This design was run with a modified .lib file in place of the original IHP SG13G2 PDK's. Gate delays, capacitances and power were changed (see the excerpt below), so these are not the results of the original IHP SG13G2. The PDK's .lef, .gds and wire RC files are unchanged.

--- src/rtl/phy_rcv_nibble_pkg.sv ---
// Receive PHY nibble path: shared constants,
// ctrl block layout and FSM state encoding.
package phy_rcv_nibble_pkg;

  localparam int DEF_MIN_PRE = 4;
  localparam int DEF_MIN_LEN = 64;
  localparam int DEF_MAX_LEN = 1518;
  localparam int DEF_LEN_W   = 12;
  localparam int PRE_W       = 4;

  localparam int CTRL_W       = 24;
  localparam int CTRL_LEN_MSB = 23;
  localparam int CTRL_LEN_LSB = 12;
  localparam int CTRL_RXER    = 4;
  localparam int CTRL_LONG    = 3;
  localparam int CTRL_RUNT    = 2;
  localparam int CTRL_ODD     = 1;
  localparam int CTRL_CRC     = 0;

  localparam logic [3:0]  PRE_NIB     = 4'h5;
  localparam logic [3:0]  SFD_NIB     = 4'hD;
  localparam logic [31:0] CRC_INIT    = 32'hFFFF_FFFF;
  localparam logic [31:0] CRC_RESIDUE = 32'hC704_DD7B;
  localparam logic [31:0] CRC_POLY_R  = 32'hEDB8_8320;

  typedef enum logic [2:0] {
    ST_IDLE,
    ST_PRE,
    ST_DATA,
    ST_END,
    ST_DROP
  } rx_state_e;

  // The shift register runs LSB-first, so the residue
  // constant is compared in bit-reversed order.
  function automatic logic [31:0] rev32(
    input logic [31:0] v
  );
    logic [31:0] r;
    for (int i = 0; i < 32; i++) begin
      r[i] = v[31-i];
    end
    return r;
  endfunction

endpackage

--- src/rtl/phy_rcv_nibble_crc32_d8.sv ---
// Combinational next-state of the reflected
// CRC-32 register for one data byte.
module crc32_d8
  import phy_rcv_nibble_pkg::*;
(
  input  logic [31:0] crc_i,
  input  logic [7:0]  data_i,
  output logic [31:0] crc_o
);

  logic [31:0] c;

  // Eight LSB-first shift steps of the reflected poly.
  always_comb begin
    c = crc_i;
    for (int i = 0; i < 8; i++) begin
      if (c[0] ^ data_i[i]) begin
        c = (c >> 1) ^ CRC_POLY_R;
      end else begin
        c = c >> 1;
      end
    end
    crc_o = c;
  end

endmodule

--- src/rtl/phy_rcv_nibble.sv ---
// MII nibble receiver: preamble/SFD strip, byte
// packing, FCS and length checks, ctrl block.
module phy_rcv_nibble
  import phy_rcv_nibble_pkg::*;
#(
  parameter int MIN_PRE = DEF_MIN_PRE,
  parameter int MIN_LEN = DEF_MIN_LEN,
  parameter int MAX_LEN = DEF_MAX_LEN,
  parameter int LEN_W   = DEF_LEN_W
) (
  input  logic              clk_phy,
  input  logic              reset,
  input  logic              phy_rx_dv,
  input  logic              phy_rx_er,
  input  logic [3:0]        phy_data_in,
  output logic [7:0]        f_data_out,
  output logic              f_data_valid,
  output logic              f_sof,
  output logic [CTRL_W-1:0] f_ctrl_out,
  output logic              f_frame_valid,
  output logic              f_frame_ok
);

  localparam logic [LEN_W-1:0] MAX_L = LEN_W'(MAX_LEN);
  localparam logic [LEN_W-1:0] MIN_L = LEN_W'(MIN_LEN);
  localparam logic [PRE_W-1:0] PRE_L = PRE_W'(MIN_PRE);

  rx_state_e         state_q, state_d;
  logic [PRE_W-1:0]  pre_q, pre_d;
  logic              phase_q, phase_d;
  logic [3:0]        low_q, low_d;
  logic [LEN_W-1:0]  len_q, len_d;
  logic [31:0]       crc_q, crc_d;
  logic              er_q, er_d;
  logic [7:0]        data_q, data_d;
  logic              dval_q, dval_d;
  logic              sof_q, sof_d;
  logic [CTRL_W-1:0] ctrl_q, ctrl_d;
  logic              fval_q, fval_d;
  logic              fok_q, fok_d;

  logic [31:0]       crc_nx;
  logic [7:0]        byte_c;
  logic [4:0]        flags_c;

  assign byte_c = {phy_data_in, low_q};

  crc32_d8 u_crc (
    .crc_i  (crc_q),
    .data_i (byte_c),
    .crc_o  (crc_nx)
  );

  // State, datapath and output registers.
  always_ff @(posedge clk_phy or negedge reset) begin
    if (!reset) begin
      state_q <= ST_IDLE;
      pre_q   <= '0;
      phase_q <= 1'b0;
      low_q   <= '0;
      len_q   <= '0;
      crc_q   <= '0;
      er_q    <= 1'b0;
      data_q  <= '0;
      dval_q  <= 1'b0;
      sof_q   <= 1'b0;
      ctrl_q  <= '0;
      fval_q  <= 1'b0;
      fok_q   <= 1'b0;
    end else begin
      state_q <= state_d;
      pre_q   <= pre_d;
      phase_q <= phase_d;
      low_q   <= low_d;
      len_q   <= len_d;
      crc_q   <= crc_d;
      er_q    <= er_d;
      data_q  <= data_d;
      dval_q  <= dval_d;
      sof_q   <= sof_d;
      ctrl_q  <= ctrl_d;
      fval_q  <= fval_d;
      fok_q   <= fok_d;
    end
  end

  // Next-state: FSM, nibble packer, length and flags.
  always_comb begin
    state_d = state_q;
    pre_d   = pre_q;
    phase_d = phase_q;
    low_d   = low_q;
    len_d   = len_q;
    crc_d   = crc_q;
    er_d    = er_q;
    data_d  = data_q;
    dval_d  = 1'b0;
    sof_d   = 1'b0;
    ctrl_d  = ctrl_q;
    fval_d  = 1'b0;
    fok_d   = 1'b0;
    flags_c = '0;
    unique case (state_q)
      ST_IDLE: begin
        if (phy_rx_dv && phy_data_in == PRE_NIB) begin
          state_d = ST_PRE;
          pre_d   = PRE_W'(1);
        end
      end
      ST_PRE: begin
        if (!phy_rx_dv) begin
          state_d = ST_IDLE;
        end else if (phy_data_in == PRE_NIB) begin
          if (pre_q != '1) begin
            pre_d = pre_q + PRE_W'(1);
          end
        end else if (phy_data_in == SFD_NIB
                     && pre_q >= PRE_L) begin
          state_d = ST_DATA;
          phase_d = 1'b0;
          len_d   = '0;
          crc_d   = CRC_INIT;
          er_d    = 1'b0;
        end else begin
          state_d = ST_DROP;
        end
      end
      ST_DATA: begin
        if (!phy_rx_dv) begin
          flags_c[CTRL_RXER] = er_q;
          flags_c[CTRL_LONG] = len_q > MAX_L;
          flags_c[CTRL_RUNT] = len_q < MIN_L;
          flags_c[CTRL_ODD]  = phase_q;
          flags_c[CTRL_CRC]  =
            rev32(crc_q) != CRC_RESIDUE;
          ctrl_d = '0;
          ctrl_d[CTRL_LEN_MSB:CTRL_LEN_LSB] = len_q;
          ctrl_d[4:0] = flags_c;
          fval_d  = 1'b1;
          fok_d   = flags_c == '0;
          state_d = ST_END;
        end else begin
          er_d = er_q | phy_rx_er;
          if (!phase_q) begin
            low_d   = phy_data_in;
            phase_d = 1'b1;
          end else begin
            phase_d = 1'b0;
            if (len_q < MAX_L) begin
              data_d = byte_c;
              dval_d = 1'b1;
              sof_d  = len_q == '0;
              crc_d  = crc_nx;
            end
            if (len_q != '1) begin
              len_d = len_q + LEN_W'(1);
            end
          end
        end
      end
      ST_END: begin
        if (phy_rx_dv && phy_data_in == PRE_NIB) begin
          state_d = ST_PRE;
          pre_d   = PRE_W'(1);
        end else begin
          state_d = ST_IDLE;
        end
      end
      ST_DROP: begin
        if (!phy_rx_dv) begin
          state_d = ST_IDLE;
        end
      end
      default: begin
        state_d = ST_IDLE;
      end
    endcase
  end

  assign f_data_out    = data_q;
  assign f_data_valid  = dval_q;
  assign f_sof         = sof_q;
  assign f_ctrl_out    = ctrl_q;
  assign f_frame_valid = fval_q;
  assign f_frame_ok    = fok_q;

endmodule

--- config.mk ---
export PLATFORM = ihp-sg13g2
export DESIGN_NAME = phy_rcv_nibble
export DESIGN_NICKNAME = d
export VERILOG_FILES = /design/src/rtl/phy_rcv_nibble_pkg.sv /design/src/rtl/phy_rcv_nibble_crc32_d8.sv /design/src/rtl/phy_rcv_nibble.sv
export SDC_FILE = /design/constraint.sdc
export NUM_CORES = 1
export LEC_CHECK = 0
export BUFFER_PORTS_ARGS = -buffer_cell sg13g2_buf_4
export CORE_UTILIZATION = 63
export CTS_CLUSTER_DIAMETER = 50
export DETAILED_ROUTE_END_ITERATION = 8
export LIB_FILES = /design/modified/sg13g2_stdcell_typ_1p20V_25C.lib
export PLACE_DENSITY = 0.87
export SYNTH_ARGS = -nofsm -noshare
export SYNTH_HDL_FRONTEND = slang
export SYNTH_SLANG_ARGS = --single-unit
--- constraint.sdc ---
create_clock -name clk_phy -period 2.26 [get_ports clk_phy]
set_input_delay 0.226 -clock clk_phy [delete_from_list [all_inputs] [get_ports clk_phy]]
set_output_delay 0.226 -clock clk_phy [all_outputs]
set_load 0.005 [all_outputs]
--- ihp-sg13g2_excerpts/config.mk ---
# From ihp-sg13g2/config.mk (excerpt)
# A value set with ?= is a default, which the design's own settings replace.
export DONT_USE_CELLS += \
sg13g2_lgcp_1 \
sg13g2_sighold \
sg13g2_slgcp_1 \
sg13g2_dfrbp_2
export IO_PLACER_V ?= Metal2
export IO_PLACER_H ?= Metal3
export CORE_MARGIN ?= 17.5
export PLACE_DENSITY ?= 0.65
export MIN_ROUTING_LAYER    ?= Metal2
export MAX_ROUTING_LAYER    ?= Metal5
--- ihp-sg13g2_excerpts/tech.lef ---
# From ihp-sg13g2/lef/sg13g2_tech.lef (excerpt)
LAYER Metal1
  TYPE ROUTING ;
  DIRECTION HORIZONTAL ;
  PITCH 0.42 ;
  WIDTH 0.16 ;
END Metal1
LAYER Metal2
  TYPE ROUTING ;
  DIRECTION VERTICAL ;
  PITCH 0.48 ;
  WIDTH 0.20 ;
END Metal2
LAYER Metal3
  TYPE ROUTING ;
  DIRECTION HORIZONTAL ;
  PITCH 0.42 ;
  WIDTH 0.20 ;
END Metal3
LAYER Metal4
  TYPE ROUTING ;
  DIRECTION VERTICAL ;
  PITCH 0.48 ;
  WIDTH 0.20 ;
END Metal4
LAYER Metal5
  TYPE ROUTING ;
  DIRECTION HORIZONTAL ;
  PITCH 0.42 ;
  WIDTH 0.20 ;
END Metal5
# From ihp-sg13g2/lef/sg13g2_stdcell.lef (excerpt)
SITE CoreSite
  CLASS CORE ;
  SIZE 0.48 BY 3.78 ;
END CoreSite
--- ihp-sg13g2_excerpts/setRC.tcl ---
# From ihp-sg13g2/setRC.tcl (excerpt)
# Resistance in kohm and capacitance in pF, per um of wire. Final timing uses extracted values instead.
set_layer_rc -layer Metal2 -resistance 2.53519E-03 -capacitance 1.69121E-04
set_layer_rc -layer Metal3 -resistance 1.54329E-03 -capacitance 1.82832E-04
set_layer_rc -layer Metal4 -resistance 6.31424E-04 -capacitance 1.66454E-04
set_layer_rc -layer Metal5 -resistance 6.84051E-04 -capacitance 8.57431E-05
set_wire_rc -signal -resistance 2.07259E-03 -capacitance 1.73072E-04
set_wire_rc -clock -resistance 2.48603E-03 -capacitance 1.44812E-04
--- ihp-sg13g2_excerpts/modified/cells.lib ---
/* Modified .lib (not the original IHP SG13G2 values) */
/* Excerpt of the modified library that the flow read. It holds, for a selection of cell families,
   the type with the most instances after synthesis (run 1). It also covers part of the worst setup
   path after layout (run 1). Some of that path's arcs have their delay table, with only the index
   points near the path's slews and loads. Where several tables fit an arc's edges, the slowest sets
   its delay; tables that set no delay on this path are left out. Further tables are examples, with
   their first few index points only. Other cells, attributes and tables are omitted. */
/* /design/modified/sg13g2_stdcell_typ_1p20V_25C.lib (modified) */
library (sg13g2_stdcell_typ_1p20V_25C) {
  delay_model : table_lookup;
  capacitive_load_unit (1,pf);
  leakage_power_unit : "1pW";
  time_unit : "1ns";
  voltage_unit : "1V";
  input_threshold_pct_fall : 50;
  input_threshold_pct_rise : 50;
  nom_voltage : 1.2;
  output_threshold_pct_fall : 50;
  output_threshold_pct_rise : 50;
  slew_lower_threshold_pct_fall : 20;
  slew_lower_threshold_pct_rise : 20;
  slew_upper_threshold_pct_fall : 80;
  slew_upper_threshold_pct_rise : 80;
  power_lut_template (POWER_7x7ds1) {
    variable_1 : input_transition_time;
    variable_2 : total_output_net_capacitance;
  }
  lu_table_template (TIMING_DELAY_7x7ds1) {
    variable_1 : input_net_transition;
    variable_2 : total_output_net_capacitance;
  }
  power_lut_template (passive_POWER_7x1ds1) {
    variable_1 : input_transition_time;
  }
  cell (sg13g2_a22oi_1) {
    area : 10.8486;
    cell_leakage_power : 77.7644;
    pin (Y) {
      direction : "output";
      function : "!((A1*A2)+(B1*B2))";
      timing () {
        related_pin : "A2";
        timing_sense : negative_unate;
        timing_type : combinational;
        when : "(A1 * B1)";
        cell_fall (TIMING_DELAY_7x7ds1) {
          index_1 ("0.0186, 0.0966");
          index_2 ("0.001, 0.0234");
          values ( \
            "0.0478985, 0.141918", \
            "0.0777854, 0.178877" \
          );
        }
      }
    }
    pin (A1) {
      direction : "input";
      capacitance : 0.00279325;
      rise_capacitance : 0.00277251;
      fall_capacitance : 0.00281399;
    }
    pin (A2) {
      direction : "input";
      capacitance : 0.00278612;
      rise_capacitance : 0.00283235;
      fall_capacitance : 0.0027399;
    }
    pin (B1) {
      direction : "input";
      capacitance : 0.00273408;
      rise_capacitance : 0.00285754;
      fall_capacitance : 0.00261063;
    }
    pin (B2) {
      direction : "input";
      capacitance : 0.00271385;
      rise_capacitance : 0.00277091;
      fall_capacitance : 0.0026568;
    }
  }
  cell (sg13g2_and2_1) {
    area : 9.072;
    cell_leakage_power : 108.712;
    pin (X) {
      direction : "output";
      function : "(A*B)";
    }
    pin (A) {
      direction : "input";
      capacitance : 0.00241543;
      rise_capacitance : 0.00241715;
      fall_capacitance : 0.0024137;
    }
    pin (B) {
      direction : "input";
      capacitance : 0.00240931;
      rise_capacitance : 0.00246002;
      fall_capacitance : 0.0023586;
    }
  }
  cell (sg13g2_and4_1) {
    area : 14.5152;
    pin (X) {
      direction : "output";
      function : "(A*B*C*D)";
      timing () {
        related_pin : "C";
        timing_sense : positive_unate;
        timing_type : combinational;
        cell_rise (TIMING_DELAY_7x7ds1) {
          index_1 ("0.0966, 0.174, 0.3294");
          index_2 ("0.001, 0.0234, 0.039");
          values ( \
            "0.114789, 0.173242, 0.20505", \
            "0.129893, 0.189149, 0.221042", \
            "0.153672, 0.215139, 0.247279" \
          );
        }
      }
    }
    pin (A) {
      direction : "input";
      capacitance : 0.00225128;
      rise_capacitance : 0.00223858;
      fall_capacitance : 0.00226398;
    }
    pin (B) {
      direction : "input";
      capacitance : 0.002371;
      rise_capacitance : 0.00240375;
      fall_capacitance : 0.00233824;
    }
    pin (C) {
      direction : "input";
      capacitance : 0.00236663;
      rise_capacitance : 0.00240822;
      fall_capacitance : 0.00232504;
    }
    pin (D) {
      direction : "input";
      capacitance : 0.00237419;
      rise_capacitance : 0.00242475;
      fall_capacitance : 0.00232362;
    }
  }
  cell (sg13g2_buf_1) {
    area : 7.2576;
    cell_leakage_power : 59.5712;
    pin (X) {
      direction : "output";
      function : "A";
      timing () {
        related_pin : "A";
        timing_sense : positive_unate;
        timing_type : combinational;
        cell_rise (TIMING_DELAY_7x7ds1) {
          index_1 ("0.0186, 0.0966, 0.174, 0.3294, 0.6408");
          index_2 ("0.001, 0.0234, 0.039");
          values ( \
            "0.0377727, 0.0876394, 0.120757", \
            "0.0630605, 0.113413, 0.146585", \
            "0.0788789, 0.129792, 0.162901", \
            "0.10101, 0.154055, 0.187101", \
            "0.130763, 0.189246, 0.222009" \
          );
        }
      }
    }
    pin (A) {
      direction : "input";
      capacitance : 0.0027387;
      rise_capacitance : 0.0027742;
      fall_capacitance : 0.0027032;
    }
  }
  cell (sg13g2_dfrbpq_1) {
    area : 48.9888;
    cell_leakage_power : 403.308;
    pin (Q) {
      direction : "output";
      function : "IQ";
      timing () {
        related_pin : "CLK";
        timing_sense : non_unate;
        timing_type : rising_edge;
        cell_rise (TIMING_DELAY_7x7ds1) {
          index_1 ("0.0186, 0.0966");
          index_2 ("0.001, 0.0234, 0.039");
          values ( \
            "0.187574, 0.265867, 0.317846", \
            "0.23266, 0.311642, 0.363761" \
          );
        }
      }
    }
    pin (CLK) {
      direction : "input";
      capacitance : 0.00301895;
      rise_capacitance : 0.00323659;
      fall_capacitance : 0.00276504;
      internal_power () {
        rise_power (passive_POWER_7x1ds1) {
          index_1 ("0.0186, 0.0966, 0.174");
          values ( \
            "0.0119305, 0.0115133, 0.0115419" \
          );
        }
      }
    }
    pin (D) {
      direction : "input";
      capacitance : 0.00154739;
      rise_capacitance : 0.00153639;
      fall_capacitance : 0.00155839;
    }
    pin (RESET_B) {
      direction : "input";
      capacitance : 0.00554446;
      rise_capacitance : 0.00555528;
      fall_capacitance : 0.00553543;
    }
    ff (IQ,IQN) {
      clear : "RESET_B'";
      clocked_on : "CLK";
      next_state : "D";
    }
  }
  cell (sg13g2_inv_1) {
    area : 5.4432;
    cell_leakage_power : 30.8716;
    pin (Y) {
      direction : "output";
      function : "!(A)";
      timing () {
        related_pin : "A";
        timing_sense : negative_unate;
        timing_type : combinational;
        cell_rise (TIMING_DELAY_7x7ds1) {
          index_1 ("0.0186, 0.0966");
          index_2 ("0.001, 0.0234");
          values ( \
            "0.0252946, 0.104423", \
            "0.0489951, 0.156676" \
          );
        }
      }
    }
    pin (A) {
      direction : "input";
      capacitance : 0.00309685;
      rise_capacitance : 0.00315274;
      fall_capacitance : 0.00304097;
    }
  }
  cell (sg13g2_mux2_1) {
    area : 18.144;
    cell_leakage_power : 120.706;
    pin (X) {
      direction : "output";
      function : "(!S*A0)+(S*A1)";
      timing () {
        related_pin : "A0";
        timing_sense : positive_unate;
        timing_type : combinational;
        cell_rise (TIMING_DELAY_7x7ds1) {
          index_1 ("0.0186, 0.0966");
          index_2 ("0.001, 0.0234");
          values ( \
            "0.06221, 0.117818", \
            "0.0901744, 0.146045" \
          );
        }
      }
      internal_power () {
        related_pin : "S";
        rise_power (POWER_7x7ds1) {
          index_1 ("0.0186, 0.0966");
          index_2 ("0.001, 0.0234");
          values ( \
            "0.0103475, 0.0107814", \
            "0.0102434, 0.0106553" \
          );
        }
      }
    }
    pin (A0) {
      direction : "input";
      capacitance : 0.00289177;
      rise_capacitance : 0.00293593;
      fall_capacitance : 0.0028476;
    }
    pin (A1) {
      direction : "input";
      capacitance : 0.00299999;
      rise_capacitance : 0.00304398;
      fall_capacitance : 0.00295601;
    }
    pin (S) {
      direction : "input";
      capacitance : 0.00525232;
      rise_capacitance : 0.00530045;
      fall_capacitance : 0.00520419;
    }
  }
  cell (sg13g2_nand2_1) {
    area : 7.2576;
    cell_leakage_power : 45.4975;
    pin (Y) {
      direction : "output";
      function : "!(A*B)";
      timing () {
        related_pin : "A";
        timing_sense : negative_unate;
        timing_type : combinational;
        cell_rise (TIMING_DELAY_7x7ds1) {
          index_1 ("0.0186, 0.0966, 0.174");
          index_2 ("0.001, 0.0234, 0.039");
          values ( \
            "0.0211277, 0.0807801, 0.120989", \
            "0.0406462, 0.120447, 0.162091", \
            "0.0503867, 0.151876, 0.198494" \
          );
        }
      }
    }
    pin (A) {
      direction : "input";
      capacitance : 0.00372285;
      rise_capacitance : 0.00377666;
      fall_capacitance : 0.00366904;
    }
    pin (B) {
      direction : "input";
      capacitance : 0.00384177;
      rise_capacitance : 0.00399388;
      fall_capacitance : 0.00368966;
    }
  }
  cell (sg13g2_nor2_1) {
    area : 7.2576;
    cell_leakage_power : 38.1448;
    pin (Y) {
      direction : "output";
      function : "!(A+B)";
    }
    pin (A) {
      direction : "input";
      capacitance : 0.003588;
      rise_capacitance : 0.00355437;
      fall_capacitance : 0.00362163;
    }
    pin (B) {
      direction : "input";
      capacitance : 0.00344449;
      rise_capacitance : 0.00353147;
      fall_capacitance : 0.0033575;
    }
  }
  cell (sg13g2_nor2b_1) {
    area : 9.072;
    pin (Y) {
      direction : "output";
      function : "!(A+!B_N)";
      timing () {
        related_pin : "B_N";
        timing_sense : positive_unate;
        timing_type : combinational;
        cell_rise (TIMING_DELAY_7x7ds1) {
          index_1 ("0.174, 0.3294, 0.6408");
          index_2 ("0.0234, 0.039");
          values ( \
            "0.183695, 0.247622", \
            "0.206037, 0.270113", \
            "0.238085, 0.301901" \
          );
        }
      }
    }
    pin (A) {
      direction : "input";
      capacitance : 0.00344971;
      rise_capacitance : 0.00353691;
      fall_capacitance : 0.0033625;
    }
    pin (B_N) {
      direction : "input";
      capacitance : 0.0026738;
      rise_capacitance : 0.00270943;
      fall_capacitance : 0.00263817;
    }
  }
  cell (sg13g2_o21ai_1) {
    area : 9.072;
    cell_leakage_power : 98.7792;
    pin (Y) {
      direction : "output";
      function : "!((A1+A2)*B1)";
      timing () {
        related_pin : "B1";
        timing_sense : negative_unate;
        timing_type : combinational;
        when : "(!A1 * A2)";
        cell_rise (TIMING_DELAY_7x7ds1) {
          index_1 ("0.0186, 0.0966, 0.174, 0.3294");
          index_2 ("0.001, 0.0234");
          values ( \
            "0.0306672, 0.12152", \
            "0.0584906, 0.17229", \
            "0.0731394, 0.214636", \
            "0.0939008, 0.282644" \
          );
        }
      }
    }
    pin (A1) {
      direction : "input";
      capacitance : 0.00340527;
      rise_capacitance : 0.00349882;
      fall_capacitance : 0.00331171;
    }
    pin (A2) {
      direction : "input";
      capacitance : 0.00337401;
      rise_capacitance : 0.00356282;
      fall_capacitance : 0.0031852;
    }
    pin (B1) {
      direction : "input";
      capacitance : 0.00324173;
      rise_capacitance : 0.00333262;
      fall_capacitance : 0.00315084;
    }
  }
  cell (sg13g2_or2_1) {
    area : 9.072;
    cell_leakage_power : 57.4475;
    pin (X) {
      direction : "output";
      function : "(A+B)";
      timing () {
        related_pin : "A";
        timing_sense : positive_unate;
        timing_type : combinational;
        cell_rise (TIMING_DELAY_7x7ds1) {
          index_1 ("0.0186, 0.0966, 0.174");
          index_2 ("0.001, 0.0234");
          values ( \
            "0.05073, 0.110107", \
            "0.0841774, 0.144025", \
            "0.105747, 0.166378" \
          );
        }
      }
    }
    pin (A) {
      direction : "input";
      capacitance : 0.00269094;
      rise_capacitance : 0.00268064;
      fall_capacitance : 0.00270123;
    }
    pin (B) {
      direction : "input";
      capacitance : 0.00250386;
      rise_capacitance : 0.00256037;
      fall_capacitance : 0.00244734;
    }
  }
  cell (sg13g2_tielo) {
    area : 7.2576;
    cell_leakage_power : 32.3949;
    pin (L_LO) {
      direction : "output";
      function : "0";
    }
  }
  cell (sg13g2_xnor2_1) {
    area : 14.5152;
    cell_leakage_power : 122.703;
    pin (Y) {
      direction : "output";
      function : "!(A^B)";
      timing () {
        related_pin : "A";
        timing_sense : non_unate;
        timing_type : combinational;
        cell_rise (TIMING_DELAY_7x7ds1) {
          index_1 ("0.0186, 0.0966");
          index_2 ("0.001, 0.0234, 0.039");
          values ( \
            "0.0500444, 0.171502, 0.254239", \
            "0.0753828, 0.201096, 0.284169" \
          );
        }
      }
      internal_power () {
        related_pin : "B";
        rise_power (POWER_7x7ds1) {
          index_1 ("0.0186, 0.0966, 0.174");
          index_2 ("0.001, 0.0234, 0.039");
          values ( \
            "0.0156707, 0.0156056, 0.01525", \
            "0.0150064, 0.015317, 0.0152415", \
            "0.0150174, 0.0153444, 0.0152361" \
          );
        }
      }
    }
    pin (A) {
      direction : "input";
      capacitance : 0.00517205;
      rise_capacitance : 0.00520258;
      fall_capacitance : 0.00514151;
    }
    pin (B) {
      direction : "input";
      capacitance : 0.00468125;
      rise_capacitance : 0.00470084;
      fall_capacitance : 0.00466165;
    }
  }
}
# results with the modified .lib
The excerpt's cells in the synthesized netlist (run 1)
{ "synth_cells_by_type": {"columns": ["cell_type", "count", "total_area_um2"], "rows": [
  ["dfrbpq_1", 86, 4213.0],
  ["xnor2_1", 63, 914.5],
  ["inv_1", 41, 223.2],
  ["a22oi_1", 30, 325.5],
  ["buf_1", 30, 217.7],
  ["mux2_1", 28, 508.0],
  ["o21ai_1", 25, 226.8],
  ["nor2_1", 18, 130.6],
  ["nand2_1", 12, 87.1],
  ["and2_1", 7, 63.5],
  ["nor2b_1", 5, 45.4],
  ["or2_1", 5, 45.4],
  ["and4_1", 2, 29.0],
  ["tielo", 1, 7.3],
  ["other types (16)", 78, 847.3],
  ["total", 431, 7884.2]
]} }

Worst setup path after layout (run 1), arc by arc
With extracted wires. A load is pins plus wire; the timer also models wire resistance, so a delay can differ from the table's value at that load.
{ "layout_launch": {"path_type": "register -> register", "launch_clock_arrival_ns": 0.2681} }
{ "layout_arcs": {"columns": ["cell_type", "pins", "edges", "wire_delay_in_ns", "in_slew_ns", "fanout", "load_cap_pF", "arc_delay_ns"], "rows": [
  ["dfrbpq_1", "CLK->Q", "rise->rise", 0.0000, 0.0262, 7, 0.0311, 0.2958],
  ["and4_1", "C->X", "rise->rise", 0.0003, 0.1578, 4, 0.0156, 0.1651],
  ["and2_1", "B->X", "rise->rise", 0.0001, 0.0609, 1, 0.0061, 0.0723],
  ["a221oi_1", "B2->Y", "rise->fall", 0.0001, 0.0275, 2, 0.0112, 0.0959],
  ["o21ai_1", "B1->Y", "fall->rise", 0.0002, 0.1147, 3, 0.0168, 0.1466],
  ["nor2b_1", "B_N->Y", "rise->rise", 0.0002, 0.2278, 7, 0.0342, 0.2353],
  ["buf_1", "A->X", "rise->rise", 0.0004, 0.2070, 5, 0.0215, 0.1304],
  ["buf_1", "A->X", "rise->rise", 0.0003, 0.0735, 7, 0.0293, 0.1180],
  ["buf_1", "A->X", "rise->rise", 0.0006, 0.0953, 7, 0.0291, 0.1248],
  ["a22oi_1", "A2->Y", "rise->fall", 0.0004, 0.0947, 1, 0.0104, 0.1192]
]} }
{ "layout_capture": {"arrival_ns": 1.7741, "required_time_ns": 2.3643, "slack_ns": 0.5902} }

# results with the modified .lib
==> results of run 1 <==
## synthesized netlist by cell type (all sizes together)
cell type  number  area [sq um]
nand3          10          90.7
a21oi          14           127
nand3b          2          25.4
nor2           18           131
buf            34           254
or4             1          14.5
xnor2          63           914
nor4            8          87.1
and4            2          29.0
and3            1          12.7
dfrbpq         86          4210
a221oi          1          14.5
or3             2          25.4
nor3            5          52.6
and2            7          63.5
xor2            7           102
a21o            3          38.1
nand2b          8          72.6
tielo           1          7.26
a22oi          30           325
or2             5          45.4
inv            41           223
mux2           30           548
o21ai          25           227
nand2          12          87.1
nand4          10           109
nor2b           5          45.4
## cell type report
cell class	instances	area (sq um)
sequential	86	4210
fill	481	3280
multi-input combinational	269	3190
timing repair buffer	70	773
clock buffer	27	483
inverter	41	223
tie	7	50.8
## worst max-delay path, cell delays in order, from the launching register on
cell      delay [ns]
dfrbpq_1        0.30
and4_1          0.17
and2_1          0.07
a221oi_1        0.10
o21ai_1         0.15
nor2b_1         0.24
buf_1           0.13
buf_1           0.12
buf_1           0.12
a22oi_1         0.12
## metrics by stage
step / utilization, % / cell area, sq um
final: 73.2 / 8930
after global routing: 73.2 / 8930
after CTS: 73.2 / 8930
after detailed placement: 69.2 / 8450
after global placement: 69.2 / 8450
after floorplan: - / 7930
## flip-flops by register name, indices dropped and copies added (netlist names)
signal / flops
f_frame_ok: 1
f_sof: 1
phase_q: 1
len_q: 12
f_data_out: 8
low_q: 4
f_ctrl_out: 17
pre_q: 4
f_frame_valid: 1
f_data_valid: 1
state_q: 3
crc_q: 32
er_q: 1
## cells by family after synthesis
logic type / after synthesis / share of synthesized area (%)
AND/OR/NAND/NOR: 96 / 11.3
flip-flops: 86 / 53.4
buffers and inverters: 75 / 6.05
AO/OA/AOI/OAI: 73 / 9.28
XOR/XNOR: 70 / 12.9
multiplexers: 30 / 6.95
other: 1 / 0.0921
## where the power goes
part | total, mW | internal, mW | switching (mW)
Clock | 1.13 | 0.702 | 0.429
Sequential | 2.29 | 2.25 | 0.0489
Combinational | 0.348 | 0.208 | 0.140
## metal layers
layer | part of all wire, % | global-route usage [%] | vias up | wire length, um
Metal5 | 0.043 | 0 | - | 6
Metal2 | 51 | 24.8 | 1508 | 7180
Metal4 | 4.9 | 0.172 | 2 | 683
Metal1 | - | - | 1642 | -
Metal3 | 44 | 13.3 | 126 | 6070
## cell usage in the layout, fill, tap and decap left out, types with 14 or more instances in the layout
cell      Yosys  layout
dfrbpq_1     86      86
mux2_1       28      28
a21oi_1      14      14
buf_1        30      32
xnor2_1      63      63
inv_1        41      41
o21ai_1      25      25
buf_4         0      37
a22oi_1      30      30
buf_8         0      16
nor2_1       18      18
## how the worst max path moves through the flow
stage	depth (start not counted)	end
final	9	crc_q[24]
after global placement	7	crc_q[24]
after global routing	9	crc_q[24]
after floorplan	7	crc_q[24]
after detailed placement	9	crc_q[24]
after CTS	9	crc_q[24]
==> impl_summary.txt, run 1 <==
----------------------------------------------------
[Outcome]
  Result of the run ... complete, but fails checks
  Violated checks ... max-fanout violations

[Run]
  Reported max-cap violation count ... 0

[Finish]
  Fraction of final layout cells with drive strength greater than 1 ... 13.6%
  Non-filler instance count after layout ... 500
  Number of nets in the layout ... 500
  Synth-to-Final Area Change ... 13.3%
  Diodes inserted ... 0

[Setup path]
  Critical Path RT ... 2.36 ns
  R2R Path Start ... len_q[6]
  Worst R2R Setup Slack ... 0.59 ns
  Critical path arrival ... 1.77 ns
  Worst Setup End Kind ... register
  Logic depth of the worst register-to-register path ... 9
  Category of the worst setup path launch point ... register
  FF-to-FF End ... crc_q[24]
  Critical-path maximum fanout ... 7
  Crit. Startpoint ... len_q[6]
  Type of the worst setup path ... reg2reg

[Global route]
  Maximum number of pins on one net before global-route repair ... 17
  Total congestion overflow ... 0
  Via count of the first global-routing pass ... 3287
  Number of antenna violations at the first check in global routing ... 0
  GRT Overall Usage ... 9.18%
  Global-route wire length before repair ... 22.2 mm

[Floorplanning]
  Number of rows in the core area ... 29
  Starting Density ... 64.6%
  Tap Cells ... 0
  DIE WIDTH ... 147 um
  Floorplan die height ... 147 um
  Core area ... 0.0122 sq mm
  Area of the die ... 0.0216 sq mm
  Top-level port count ... 44

[Yosys]
  Cell Area, Synth ... 0.00789 sq mm
  Cell count after synthesis ... 431
  Yosys synthesis warning count ... 1
  Total of flip-flops plus latches after synthesis ... 86
  Post-synth cell types ... 30
  Seq/Total Area, Yosys ... 53.4%
  Average instance area after synthesis ... 18.3 sq um

[Timing]
  Post-route clock period utilization ... 73.9%
  Period minus WS final ... 1.67 ns
  Max-slew violation count ... 0
  Setup slack after layout ... 0.590 ns
  Hold slack ... 0.131 ns
  Hold Violations, Final ... 0
  Tightest Pin Transition ... 0.356 ns
  Maximum clock frequency ... 0.599 GHz
  Setup repair after global routing missed its margin ... false
  Pins over their fanout limit ... 1
  Final setup fails ... 0
  Clock skew after layout ... 0.00439 ns
  Rel. slew slack ... 85.8%
  Setup TNS ... 0 ns

[Worst hold path]
  Depth of the worst hold-timing path ... 2
  Startpoint of the tightest hold check path ... phy_data_in[0]
  Worst Hold End ... f_data_out[4]
  Classification of the worst-slack hold path ... in2reg

[Clock network]
  CTS hold repair buffers ... 0
  Clock Root Buffer ... buf_4
  Number of sinks on the clock net ... 86
  Clock tree buffer depth ... 2
  Clock tree from TritonCTS ... built
  Inserted Clock Buffers ... 17
  Resized Gates After CTS ... 0
  Number of H-tree branching levels ... 4
  Number of post-CTS setup repair buffers ... 0
  Reg clk slew, reported paths ... 0.03 ns
  Clock latency on the worst-skew pair ... 0.27 ns

[Drt]
  Count of nets left with antenna violations after detail routing ... 0
  Vias after detailed routing ... 3278
  Final routed wire length divided by cell count ... 27.9 um
  Count of unresolved DRC violations after routing ... 0
  Total Wirelength ... 13.9 mm
  Pre-antenna DRT Iters ... 5
  Routed vias/inst ... 6.56
  Number of DRC violations after detailed-routing iteration 0 ... 306

[Power]
  Cell Pwr Density ... 423 mW/mm^2
  Worst IR drop on VDD ... 5.14 mV
  Total power of the final layout ... 3.77 mW
  Static Leakage ... 165 nW

[Place]
  Number of buffers inserted by port buffering ... 36
  Gpl congestion ... 0.497
  Number of placed instances, taps included ... 473
  Placement Setup Slack ... 0.644 ns
  Placed wire-length estimate ... 10.7 mm

----------------------------------------------------
No activity file was read; power rests on OpenSTA's default activity.
==> inputs of run 2 (changes only) <==
CORE_UTILIZATION = 59   (was 63)
PLACE_DENSITY = 0.82   (was 0.87)
clock period = 1.74 ns   (was 2.26 ns; I/O delays follow)
# results with the modified .lib
==> run 2 against run 1 <==
Against the previous run:
- the run still ends with max-fanout violations unresolved
- sequential cell count did not move
- critical endpoint is now crc_q[31]
- largest cell class unchanged
- first-iteration DRC count decreased by 26%
- global-route usage fell by 0.74 points
- clock skew about the same
- non-clock buffer count grew 7
- fmax grew 11%
- sequential power up 30%
- wire length decreased by 4.3%
==> impl_summary.txt, run 2 (synthesized netlist as in run 1, its figures left out) <==
----------------------------------------------------
[Finish]
  Share of the core filled with cells ... 68.8% (-4.4 points)
  Commonest cells after routing, fill and taps aside ... 86 x dfrbpq_1, 63 x xnor2_1, 41 x inv_1
  Max reg flops ... 32 (unchanged)
  Diodes inserted ... 0 (unchanged)
  Synth-to-Final Area Change ... 13.9%
  Most common cell after layout, fill and taps aside ... dfrbpq_1
  Fraction of final layout cells with drive strength greater than 1 ... 13.4% (-0.19 points)
  Non-filler instance count after layout ... 507 (+1.4%)
  Reg with most FFs ... crc_q
  Number of nets in the layout ... 507 (+1.4%)
  Count of fill cells added during filler insertion ... 560 (+16%)

[Drt]
  Number of DRC violations after detailed-routing iteration 0 ... 226 (-26%)
  Vias after detailed routing ... 3226 (-1.6%)
  Count of nets left with antenna violations after detail routing ... 0 (unchanged)
  Count of unresolved DRC violations after routing ... 0 (unchanged)
  Final routed wire length divided by cell count ... 26.3 um (-5.6%)
  Total Wirelength ... 13.3 mm (-4.3%)
  Pre-antenna DRT Iters ... 4 (-1)
  Routed vias/inst ... 6.36 (-2.9%)

[Timing]
  Tightest Pin Transition ... 0.337 ns (-0.0191 ns)
  Hold slack ... 0.0831 ns (-0.0476 ns)
  Max-slew violation count ... 0 (unchanged)
  Setup TNS ... 0 ns (unchanged)
  Final setup fails ... 0 (unchanged)
  Maximum clock frequency ... 0.663 GHz (+11%)
  Hold Violations, Final ... 0 (unchanged)
  Clock skew after layout ... 0.00422 ns (-0.000171 ns)
  Rel. slew slack ... 86.6% (+0.76 points)
  Period minus WS final ... 1.51 ns (-0.161 ns)
  Post-route clock period utilization ... 86.7% (+13 points)
  Pins over their fanout limit ... 1 (unchanged)
  Setup repair after global routing missed its margin ... false

[Setup path]
  Cells along the critical path ... and4_1, and2_1, a221oi_1, o21ai_1, nor2b_1, buf_1, buf_1, a22oi_1
  Category of the worst setup path launch point ... register
  Critical Path Most Common Cell ... buf_1
  Type of the worst setup path ... reg2reg
  Slowest-stage cell, CP ... dfrbpq_1
  Critical-path maximum fanout ... 7 (unchanged)
  Max incr delay on CP ... 0.30 ns (about the same)
  Critical path arrival ... 1.62 ns (-0.15 ns)
  Logic depth of the worst register-to-register path ... 8 (-1)
  Worst Setup End Kind ... register
  Critical Path RT ... 1.85 ns (-0.51 ns)

[Power]
  Switching portion of total power ... 16.2% (-0.14 points)
  Logic gate share of total power ... 9.3% (about the same)
  Cell Pwr Density ... 545 mW/mm^2 (+29%)
  Clock share of power ... 29.9% (about the same)
  Switching component of the power ... 0.795 mW (+29%)
  Relative contribution of sequential cells to total power ... 60.8% (about the same)
  Worst IR drop on VDD ... 8.44 mV (+64%)
  Internal power summed over all cells ... 4.10 mW (+30%)
  Static Leakage ... 191 nW (+16%)

[Run]
  Reported max-cap violation count ... 0 (unchanged)

[Worst hold path]
  Depth of the worst hold-timing path ... 2 (unchanged)
  Classification of the worst-slack hold path ... in2reg

[Global route]
  Total congestion overflow ... 0 (unchanged)
  Global-route wire length before repair ... 21.6 mm (-2.7%)
  GRT Overall Usage ... 8.44% (-0.74 points)
  Maximum number of pins on one net before global-route repair ... 17 (unchanged)
  Number of antenna violations at the first check in global routing ... 0 (unchanged)
  Via count of the first global-routing pass ... 3269 (-0.55%)

[Floorplanning]
  Starting Density ... 60.4% (-4.2 points)
  Floorplan die height ... 151 um (+2.5%)
  DIE WIDTH ... 151 um (+2.5%)
  Tap Cells ... 0 (unchanged)
  Number of rows in the core area ... 30 (+3.4%)
  Area of the die ... 0.0227 sq mm (+5.1%)
  Core area ... 0.0131 sq mm (+7.0%)
  Top-level port count ... 44 (unchanged)

[Clock network]
  Clock latency on the worst-skew pair ... 0.27 ns (about the same)
  Number of post-CTS setup repair buffers ... 0 (unchanged)
  Number of H-tree branching levels ... 4 (unchanged)
  Resized Gates After CTS ... 0 (unchanged)
  CTS hold repair buffers ... 0 (unchanged)
  Reg clk slew, reported paths ... 0.03 ns (about the same)
  Inserted Clock Buffers ... 17 (unchanged)
  Clock Root Buffer ... buf_4
  Number of sinks on the clock net ... 86 (unchanged)
  Clock tree from TritonCTS ... built
  Clock tree buffer depth ... 2 (unchanged)

[Place]
  Placed wire-length estimate ... 10.0 mm (-6.2%)
  Gpl congestion ... 0.484 (-2.7%)
  Number of buffers inserted by port buffering ... 36 (unchanged)
  Number of placed instances, taps included ... 480 (+1.5%)

[Outcome]
  Violated checks ... max-fanout violations
  Result of the run ... complete, but fails checks

----------------------------------------------------
run 2: cell count changes in the layout (fill, tap and decap cells not counted), sizes merged:
cell,change
buf,+7
run 2: final timing paths:
| path | start | end | slack [ns] |
|---|---|---|---|
| worst max-delay path | len_q[6] | crc_q[31] | 0.23 |
| worst min-delay path | phy_data_in[0] | low_q[0] | 0.08 |
| worst max register to register | len_q[6] | crc_q[31] | 0.23 |
| worst min register to register | state_q[1] | state_q[2] | 0.33 |
| max in group asynchronous | reset | f_data_out[0] | 1.10 |
| min in group asynchronous | reset | crc_q[21] | 0.11 |
run 2: area by class of cell:
class	count	area, sq um	area share (%)
repair buffers	77	824	9.17
tie cells	7	50.8	0.566
flip-flops and latches	86	4210	46.9
clock buffers	27	483	5.37
multi-input cells	269	3190	35.5
inverters	41	223	2.48
run 2: metrics by stage:
step / total power [mW] / instance area, sq um / setup WS [ns]
2_1_floorplan: 3.28 / 7930 / 0.501
3_3_place_gp: 3.44 / 8500 / 0.321
3_5_place_dp: 3.45 / 8500 / 0.244
4_1_cts: 4.92 / 8980 / 0.238
5_1_grt: 5.05 / 8980 / 0.108
6_report: 4.90 / 8980 / 0.231
run 2: routing by layer:
layer | global-route usage [%] | vias to the layer above | wire length, um
Metal4 | 0.122 | 2 | 418
Metal3 | 13.4 | 82 | 6220
Metal5 | 0 | - | 9
Metal1 | - | 1657 | -
Metal2 | 21.1 | 1485 | 6700
run 2: worst max-delay path: cells and delay by family (launching register included):
kind	cells	cell delay, ns
flops	1	0.30
buf+inv	2	0.25
simple gates	3	0.48
compound gates	3	0.33
run 2: power by group through the flow:
stage	Clock [mW]	Sequential, mW	Combinational, mW
2_1_floorplan	0	2.98	0.304
3_3_place_gp	0	3.00	0.442
3_5_place_dp	0	3.00	0.448
4_1_cts	1.49	2.98	0.454
5_1_grt	1.57	2.99	0.491
6_report	1.47	2.98	0.453
==> inputs of run 3 (changes only) <==
BUFFER_PORTS_ARGS = not set   (was -buffer_cell sg13g2_buf_4)
CORE_UTILIZATION = 62   (was 59)
DONT_BUFFER_PORTS = 1   (was not set)
# results with the modified .lib
==> run 3 against run 2 <==
Against the previous run:
- the run still ends with max-fanout violations unresolved
- combinational power fell by 26%
- hold slack got worse by 0.054 ns
- clock power barely moved
- clock-buffer cell count did not move
- non-clock buffer count fell by 54
- utilization fell by 1.1 points
- largest cell class unchanged
==> impl_summary.txt, run 3 (synthesized netlist as in run 1, its figures left out) <==
----------------------------------------------------
[Place]
  Placement Setup Slack ... 0.293 ns (+0.0484 ns)
  Number of buffers inserted by port buffering ... 0 (-100%)
  Gpl congestion ... 0.494 (+2.1%)
  Placed wire-length estimate ... 9.05 mm (-9.5%)

[Timing]
  Maximum clock frequency ... 0.677 GHz (+2.2%)
  Setup repair after global routing missed its margin ... false
  Setup TNS ... 0 ns (unchanged)
  Hold Violations, Final ... 0 (unchanged)
  Clock skew after layout ... 0.00338 ns (-0.000836 ns)
  Period minus WS final ... 1.48 ns (-0.0325 ns)
  Pins over their fanout limit ... 1 (unchanged)
  Post-route clock period utilization ... 84.8% (-1.9 points)
  Setup slack after layout ... 0.264 ns (+0.0325 ns)
  Tightest Pin Transition ... 0.323 ns (-0.0141 ns)
  Rel. slew slack ... 87.1% (+0.56 points)
  Hold slack ... 0.0293 ns (-0.0538 ns)
  Max-slew violation count ... 0 (unchanged)
  Final setup fails ... 0 (unchanged)

[Floorplanning]
  Number of rows in the core area ... 29 (-3.3%)
  Floorplan die height ... 148 um (-1.9%)
  Core area ... 0.0123 sq mm (-5.8%)
  Tap Cells ... 0 (unchanged)
  Area of the die ... 0.0218 sq mm (-3.7%)
  Starting Density ... 64.0% (+3.7 points)
  Top-level port count ... 44 (unchanged)
  DIE WIDTH ... 148 um (-1.9%)

[Global route]
  Total congestion overflow ... 0 (unchanged)
  Number of antenna violations at the first check in global routing ... 0 (unchanged)
  Global-route wire length before repair ... 20.4 mm (-5.5%)
  Via count of the first global-routing pass ... 3135 (-4.1%)
  Maximum number of pins on one net before global-route repair ... 87 (+70)
  GRT Overall Usage ... 8.11% (-0.33 points)

[Setup path]
  Type of the worst setup path ... reg2reg
  Worst Setup End Kind ... register
  Slowest-stage cell, CP ... dfrbpq_1
  Crit. path cell count ... 8 (unchanged)
  Largest delay contributor family on the critical path ... simple AND/OR/NAND/NOR gates
  Logic depth of the worst register-to-register path ... 8 (unchanged)
  Critical Path Most Common Cell ... buf_1
  Critical-path maximum fanout ... 8 (+1)
  Cells along the critical path ... and4_1, and2_1, a221oi_1, o21ai_1, nor2b_1, buf_1, buf_1, a22oi_1
  Max incr delay on CP ... 0.30 ns (about the same)
  Critical Path RT ... 1.85 ns (about the same)
  Worst path buffer plus inverter count ... 2 (unchanged)
  Critical path arrival ... 1.59 ns (-0.03 ns)
  Category of the worst setup path launch point ... register

[Finish]
  Combined area of the multi-input logic cells ... 0.00319 sq mm (unchanged)
  Most common cell after layout, fill and taps aside ... dfrbpq_1
  Synth-to-Final Area Change ... 5.57%
  Max reg flops ... 32 (unchanged)
  Sequential Area ... 0.00421 sq mm (unchanged)
  Number of nets in the layout ... 453 (-11%)
  Share of the core filled with cells ... 67.6% (-1.1 points)
  Diodes inserted ... 0 (unchanged)
  Count of fill cells added during filler insertion ... 521 (-7.0%)
  Commonest cells after routing, fill and taps aside ... 86 x dfrbpq_1, 63 x xnor2_1, 41 x inv_1
  Reg with most FFs ... crc_q
  Fraction of final layout cells with drive strength greater than 1 ... 6.62% (-6.8 points)

[Clock network]
  CTS hold repair buffers ... 0 (unchanged)
  Clock tree buffer depth ... 2 (unchanged)
  Number of sinks on the clock net ... 86 (unchanged)
  Clock Root Buffer ... buf_4
  Number of post-CTS setup repair buffers ... 0 (unchanged)
  Clock latency on the worst-skew pair ... 0.26 ns (about the same)
  Clock tree from TritonCTS ... built
  Number of H-tree branching levels ... 4 (unchanged)
  Reg clk slew, reported paths ... 0.03 ns (about the same)
  Resized Gates After CTS ... 0 (unchanged)
  Inserted Clock Buffers ... 17 (unchanged)

[Drt]
  Pre-antenna DRT Iters ... 4 (unchanged)
  Total Wirelength ... 12.3 mm (-7.5%)
  Routed Metal2 length ... 6.18 mm (-7.8%)
  Metal3 wirelength from detailed routing ... 5.85 mm (-6.0%)
  Count of unresolved DRC violations after routing ... 0 (unchanged)
  Routed vias/inst ... 6.60 (+3.7%)
  Vias after detailed routing ... 2988 (-7.4%)
  Count of nets left with antenna violations after detail routing ... 0 (unchanged)
  Number of DRC violations after detailed-routing iteration 0 ... 167 (-26%)
  Metal4 wirelength from detailed routing ... 315 um (-25%)
  Final routed wire length divided by cell count ... 27.2 um (+3.5%)

[Run]
  Reported max-cap violation count ... 0 (unchanged)

[Worst hold path]
  Classification of the worst-slack hold path ... in2reg
  Depth of the worst hold-timing path ... 1 (-1)

[Power]
  Worst IR drop on VDD ... 7.06 mV (-16%)
  Total power of the final layout ... 4.79 mW (-2.2%)
  Static Leakage ... 182 nW (-4.4%)
  Cell Pwr Density ... 575 mW/mm^2 (+5.5%)

[Outcome]
  Result of the run ... complete, but fails checks
  Violated checks ... max-fanout violations

----------------------------------------------------
[run 3: changes by cell type in the layout (fill, tap and decap cells not counted), sizes merged]
cell,previous run,this run
buf,104,50
[run 3: path summary, 6_finish.rpt]
path / from / to / slack, ns
setup / recovery: len_q[6] / crc_q[30] / 0.26
max in group asynchronous: reset / f_data_out[0] / 1.61
setup reg to reg: len_q[6] / crc_q[30] / 0.26
hold / removal: phy_data_in[2] / f_data_out[6] / 0.03
hold reg to reg: state_q[1] / state_q[2] / 0.31
min in group asynchronous: reset / crc_q[31] / 0.04
[run 3: per-stage QoR]
stage | area [sq um] | cells
global placement | 7840 | 426
detailed placement | 7840 | 426
floorplan | 7930 | 437
finish | 8320 | 453
global route | 8320 | 453
CTS | 8320 | 453
[run 3: routing by layer]
layer / vias up / GRT usage [%] / share of wire, %
Metal5: - / 0 / 0
Metal4: 0 / 0 / 2.6
Metal3: 56 / 13.0 / 47
Metal2: 1383 / 20.3 / 50
Metal1: 1549 / - / -
[run 3: cell type report]
cell class              count  area share (%)
flip-flops and latches     86            50.6
multi-input cells         269            38.3
clock buffers              27            5.80
inverters                  41            2.68
repair buffers             23            2.01
tie cells                   7           0.610
[run 3: worst register-to-register path: cells and delay by family (launching register included)]
kind,cells,stage delay [ns]
DFF,1,0.30
and+or+nand+nor,3,0.42
buffers and inverters,2,0.28
AOI/OAI and AO/OA,3,0.31
[run 3: power by group]
group / total [mW] / switching [mW] / internal [mW]
registers: 2.98 / 0.0634 / 2.92
logic: 0.336 / 0.126 / 0.210
clock network: 1.47 / 0.561 / 0.912
total: 4.79 / 0.750 / 4.04
